<file path="src/rtl/instr_mem_loadable.sv">
// Loadable instruction memory: synchronous-read word array filled at run time
// through a beat-wise valid/ready loader. Unwritten words read back as NOP_WORD.
module instr_mem_loadable #(
  parameter int                 INS_ADDRESS = 9,
  parameter int                 INS_W       = 32,
  parameter int                 LOAD_W      = 8,
  parameter logic [INS_W-1:0]   NOP_WORD    = INS_W'(32'h00007033)
) (
  input  logic                   clk,
  input  logic                   reset,
  input  logic [INS_ADDRESS-1:0] ra,
  output logic [INS_W-1:0]       rd,
  output logic                   rd_misalign,
  output logic                   fetch_stall,
  input  logic                   ld_start,
  input  logic [INS_ADDRESS-1:0] ld_base,
  input  logic                   ld_valid,
  input  logic [LOAD_W-1:0]      ld_data,
  input  logic                   ld_last,
  output logic                   ld_ready,
  output logic                   ld_done,
  output logic                   ld_wrap
);

  localparam int AW    = INS_ADDRESS - 2;
  localparam int DEPTH = 1 << AW;
  localparam int BEATS = INS_W / LOAD_W;
  localparam int CW    = (BEATS > 1) ? $clog2(BEATS) : 1;

  typedef enum logic [1:0] {S_IDLE, S_LOAD, S_DONE} state_t;

  state_t             r_state;
  state_t             w_state_nxt;
  logic [AW-1:0]      r_ptr;
  logic [CW-1:0]      r_cnt;
  logic [INS_W-1:0]   r_asm;
  logic               r_wrap;
  logic [DEPTH-1:0]   r_valid;
  logic [INS_W-1:0]   r_mem [DEPTH];
  logic [INS_W-1:0]   r_rd_p1;
  logic               r_misalign_p1;

  logic               w_accept;
  logic               w_cnt_full;
  logic               w_commit;
  logic               w_full_commit;
  logic [INS_W-1:0]   w_word;
  logic [AW-1:0]      w_idx;
  logic               w_unused_base;

  // Position a loader beat at its bit offset inside the instruction word.
  function automatic logic [INS_W-1:0] place_beat(input logic [LOAD_W-1:0] d,
                                                  input logic [CW-1:0]     c);
    return INS_W'(d) << (LOAD_W * int'(c));
  endfunction

  assign w_idx         = ra[INS_ADDRESS-1:2];
  assign w_unused_base = ^ld_base[1:0];
  assign w_accept      = (r_state == S_LOAD) && ld_valid;
  assign w_cnt_full    = (r_cnt == CW'(BEATS - 1));
  assign w_word        = r_asm | place_beat(ld_data, r_cnt);
  // A word is written either when its top beat lands or when the loader ends early.
  assign w_commit      = w_accept && (w_cnt_full || ld_last);
  assign w_full_commit = w_accept && w_cnt_full;

  // State register.
  always_ff @(posedge clk or posedge reset) begin
    if (reset) r_state <= S_IDLE;
    else       r_state <= w_state_nxt;
  end

  // Next-state logic; ld_start is only honoured from IDLE.
  always_comb begin
    w_state_nxt = r_state;
    case (r_state)
      S_IDLE:  if (ld_start) w_state_nxt = S_LOAD;
      S_LOAD:  if (w_accept && ld_last) w_state_nxt = S_DONE;
      S_DONE:  w_state_nxt = S_IDLE;
      default: w_state_nxt = S_IDLE;
    endcase
  end

  // FSM outputs decoded straight from the state.
  always_comb begin
    ld_ready    = (r_state == S_LOAD);
    ld_done     = (r_state == S_DONE);
    fetch_stall = (r_state != S_IDLE);
  end

  // Loader write pointer, beat counter, word assembly and sticky wrap flag.
  always_ff @(posedge clk or posedge reset) begin
    if (reset) begin
      r_ptr  <= '0;
      r_cnt  <= '0;
      r_asm  <= '0;
      r_wrap <= 1'b0;
    end else if ((r_state == S_IDLE) && ld_start) begin
      r_ptr  <= ld_base[INS_ADDRESS-1:2];
      r_cnt  <= '0;
      r_asm  <= '0;
      r_wrap <= 1'b0;
    end else if (w_accept) begin
      if (w_commit) begin
        r_asm <= '0;
        r_cnt <= '0;
        if (w_full_commit) begin
          r_ptr <= r_ptr + AW'(1);
          if (r_ptr == {AW{1'b1}}) r_wrap <= 1'b1;
        end
      end else begin
        r_asm <= w_word;
        r_cnt <= r_cnt + CW'(1);
      end
    end
  end

  // Per-word valid bits; the only storage cleared by reset.
  always_ff @(posedge clk or posedge reset) begin
    if (reset)         r_valid <= '0;
    else if (w_commit) r_valid[r_ptr] <= 1'b1;
  end

  // Word array write port; contents survive reset.
  always_ff @(posedge clk) begin
    if (w_commit) r_mem[r_ptr] <= w_word;
  end

  // ---- fetch stage p0 -> p1: registered read, NOP while the loader owns the array
  always_ff @(posedge clk or posedge reset) begin
    if (reset) begin
      r_rd_p1       <= NOP_WORD;
      r_misalign_p1 <= 1'b0;
    end else begin
      if (r_state != S_IDLE)    r_rd_p1 <= NOP_WORD;
      else if (r_valid[w_idx])  r_rd_p1 <= r_mem[w_idx];
      else                      r_rd_p1 <= NOP_WORD;
      r_misalign_p1 <= (ra[1:0] != 2'b00);
    end
  end

  assign rd          = r_rd_p1;
  assign rd_misalign = r_misalign_p1;
  assign ld_wrap     = r_wrap;

endmodule
</file>
<file path="config.mk">
export PLATFORM = ihp-sg13g2
export DESIGN_NAME = instr_mem_loadable
export DESIGN_NICKNAME = d
export VERILOG_FILES = /design/src/rtl/instr_mem_loadable.sv
export SDC_FILE = /design/constraint.sdc
export NUM_CORES = 2
export LEC_CHECK = 0
export BUFFER_PORTS_ARGS = -buffer_cell sg13g2_buf_2
export CAP_MARGIN = 20
export CELL_PAD_IN_SITES_DETAIL_PLACEMENT = 0
export CELL_PAD_IN_SITES_GLOBAL_PLACEMENT = 1
export CORE_AREA = 17 17 1184 837
export DETAILED_ROUTE_END_ITERATION = 7
export DIE_AREA = 0 0 1201 854
export GPL_TIMING_DRIVEN = 1
export PLACE_DENSITY_LB_ADDON = 0.1
export SETUP_SLACK_MARGIN = 0.5
export SYNTH_ARGS = -nofsm -noshare
export SYNTH_HDL_FRONTEND = slang
export SYNTH_SLANG_ARGS = --single-unit
</file>
<file path="constraint.sdc">
create_clock -name clk -period 10.15 [get_ports clk]
set_input_delay 1.015 -clock clk [delete_from_list [all_inputs] [get_ports clk]]
set_output_delay 1.015 -clock clk [all_outputs]
set_load 0.05 [all_outputs]
</file>
==> results.md <==
* GRT Total Usage at 0.119
* GP Congestion at 0.485
* Seq/Total Area, Yosys at 0.554
* P&R area growth vs syn at 10.7%
* Yosys reg bits at 4301
* Count of buffers from port buffering at 65
* DRT Pass-1 Iters at 5
* Share of layout cells above drive strength 1 at 0.0549
* Req. time, crit path at around 11 ns
* YS warnings at 1
* Clock latency on the worst-skew pair at around 0.6 ns
* CTS max path bufs at 5
* Combinational cell fraction of total power at 0.121
* Postcts setup bufs at 0
* Pwr dens at approximately 110 nW/um2
* Status: complete, but fails checks
* Final global-route overflow total at 0
* Clk root buf: buf_16
* Final Max Tran Viols at 0
* Worst Path Max Fanout at 8
* CP Capture Type: flip-flop
* Netlist cell types at 41
* Psw at roughly 10 mW
* Fillers at ~55000
* Detailed Place HPWL at 768000 um
* CP most frequent cell: buf_1
* Slew @ Worst Pin at 1.74 ns
* Lkg Pwr at 35600 nW
* Tmin final at 4.81 ns
* Wirelength per Cell at 43.1 um
* Cell area after synthesis at 380000 um2
* Final setup margin at roughly 5.3 ns
* Setup Viol. Count Final at 0
* Max-fanout violation count at 7
* Crit-path max cell delay at around 1.2 ns
* Mean Syn Cell Area at between 20 and 25 um2
* Sequential share of power at 0.536
* Clock sink count at 4301
* Die W at around 1200 um
* Starting Density at 0.399
* Worst Hold Class: reg -> reg
* WS Path Type: in -> reg
* Slowest CP cell: nor2_1
* Power Total at slightly below 50 mW
* Row Count at 216
* Failing checks: max-fanout violations
* CTS tree: built
* CTS buffer count at roughly 740
* Hold Vio Cnt, Final at 0
* Startpoint Class: input port
* Largest net degree at the start of global routing at 17
* Clk pwr share at 0.343
* Tapcell count at 0
* Iter 0 DRT Violations at 8022
* Cell internal pwr at roughly 38 mW
* Worst relative slew slack at 0.304
* I/O pin count at 68
* Placed cell area at between 300000 and 400000 um2
* Unrepaired setup endpoints after global routing: false
* Drt via density at 6.22
* Max-cap viol count at 0
* Antenna Violating Nets Remaining at 0
* Core area at roughly 950000 um2
* Final setup TNS at 0 ns
* Pre-CTS setup slack at between 4 and 5 ns
* Die Y at 854 um
* DIE AREA at around 1000000 um2
* Fin nets at roughly 23000
* Initial antenna violation count at 59
* Htree depth at 7
* Drt drc at 0
* Hold WS at about 0.28 ns
* Post-CTS Hold Fix Bufs at 0
* Clk slew on worst S/H paths at 0.03 ns
* Number of global-route vias before repair at roughly 140k
* Worst-path cell chain: buf_2 > nand2b_1 > nor2_1 > nand4_1 > and4_1 > a21oi_1 > o21ai_1 > buf_1 > buf_1 > buf_1 > a221oi_1
* Vias at approximately 140k
* Post-Route WL at 976000 um
* Clock Skews at ~0.023 ns
* Switching share of power at 0.214
* CTS resizes at 0
* Worst vdd ir at about 5400 uV
* Arr. time, crit path at roughly 5.3 ns
* Cell area after layout at between 400000 and 500000 um2
* Cells after Synth at between 15000 and 20000
* Period utilization at 0.474
* First-pass GRT wire length at roughly 1300000 um
* Fmax at just over 200 MHz
cells by family (layout without fill, tap and decap cells):
logic type / after synthesis / after routing / share of synthesized area
muxes: 1242 / 1242 / 0.118
other: 1 / 4112 / 0.0000191
buffers and inverters: 1909 / 3355 / 0.112
xor gates and xnor gates: 6 / 6 / 0.000229
AOI/OAI and AO/OA: 4642 / 4642 / 0.114
and+or+nand+nor: 5009 / 5009 / 0.102
DFF: 4301 / 4301 / 0.554
layer usage:
layer	wire (um)	track usage	up-vias
Metal1	-	-	71300
Metal2	457000	0.254	67500
Metal3	490000	0.221	2231
Metal4	27000	0.00266	66
Metal5	1660	0.000522	-
registers in the layout, summed over array words and instances (netlist names):
| signal | count |
|---|---|
| r_mem | 4096 |
| r_valid | 128 |
| r_asm | 32 |
| rd | 32 |
| r_ptr | 7 |
| r_cnt | 2 |
| r_state | 2 |
| ld_wrap | 1 |
| rd_misalign | 1 |
cell usage in the layout, fill, tap and decap left out, types with 3 or more instances in the layout:
cell / Yosys / layout
a21o_1: 39 / 39
a21oi_1: 312 / 312
a21oi_2: 71 / 71
a221oi_1: 61 / 61
a22oi_1: 148 / 148
and2_1: 46 / 46
and3_1: 4 / 4
and4_1: 6 / 6
antennanp: 0 / 16
buf_1: 451 / 2471
buf_16: 519 / 761
buf_2: 166 / 91
dfrbpq_1: 4301 / 4301
inv_1: 28 / 28
inv_2: 3 / 3
mux2_1: 117 / 117
mux4_1: 1125 / 1125
nand2_1: 3793 / 3793
nand2_2: 292 / 292
nand2b_1: 256 / 256
nand2b_2: 8 / 8
nand3_1: 77 / 77
nand4_1: 25 / 25
nor2_1: 346 / 346
nor2b_1: 41 / 41
nor2b_2: 3 / 3
nor3_1: 64 / 64
nor3_2: 10 / 10
nor4_1: 12 / 12
o21ai_1: 4011 / 4011
or2_1: 18 / 18
tiehi: 1 / 4096
xnor2_1: 4 / 4
layout make-up:
type	instances	area, um2	share of cell area
tie cells	4096	29700	0.0706
inverters	31	174	0.000414
clock buffers	762	34500	0.0820
multi-input cells	10900	127000	0.302
repair buffers	2562	18800	0.0446
flip-flops and latches	4301	211000	0.500
diodes	16	87.1	0.000207
metrics by stage:
| stage | utilization | std cells |
|---|---|---|
| 6_report | 0.442 | 22700 |
| 5_1_grt | 0.442 | 22700 |
| 4_1_cts | 0.442 | 22700 |
| 3_5_place_dp | 0.406 | 21900 |
| 3_3_place_gp | 0.406 | 21900 |
| 2_1_floorplan | - | 21200 |
synth_stat cells (all sizes together):
| library cell | count | area, um2 |
|---|---|---|
| a21oi | 383 | 3860 |
| and3 | 4 | 50.8 |
| nand3b | 1 | 12.7 |
| nor4 | 13 | 152 |
| or4 | 2 | 29.0 |
| xnor2 | 4 | 58.1 |
| or2 | 18 | 163 |
| mux4 | 1125 | 42900 |
| nor2 | 347 | 2520 |
| nor2b | 44 | 410 |
| mux2 | 117 | 2120 |
| nand4 | 25 | 272 |
| tiehi | 1 | 7.26 |
| xor2 | 2 | 29.0 |
| inv | 31 | 174 |
| a22oi | 148 | 1610 |
| o21ai | 4011 | 36400 |
| or3 | 2 | 25.4 |
| nand3 | 77 | 699 |
| and2 | 47 | 428 |
| nand2b | 264 | 2440 |
| nand2 | 4085 | 30700 |
| a221oi | 61 | 885 |
| dfrbpq | 4301 | 211000 |
| a21o | 39 | 495 |
| nor3 | 74 | 744 |
| buf | 1878 | 42300 |
| and4 | 6 | 87.1 |
critical path, delay by kind of cell:
family	cells	cell delay [ns]
buffers and inverters	4	0.83
and+or+nand+nor	4	2.83
AOI/OAI and AO/OA	3	0.52
power by group through the flow:
stage | combinational (mW) | clock [mW] | sequential, mW
6_report | 5.84 | 16.6 | 25.8
5_1_grt | 6.47 | 17.3 | 26.0
4_1_cts | 5.93 | 16.6 | 25.8
2_1_floorplan | 3.68 | 0 | 25.8
3_3_place_gp | 5.91 | 0 | 26.0
3_5_place_dp | 5.92 | 0 | 26.0
worst paths after layout:
check	start	endpoint	slack (ns)	cells past startpoint
setup / recovery	ra[6]	rd[23]	5.34	11
hold / removal	r_valid[57]	r_valid[57]	0.28	1
setup reg to reg	r_state[0]	r_mem[74][6]	6.16	15
hold reg to reg	r_valid[57]	r_valid[57]	0.28	1
max in group asynchronous	reset	r_valid[60]	7.33	8
min in group asynchronous	reset	r_valid[0]	1.22	2
No activity file was read; power rests on OpenSTA's default activity.
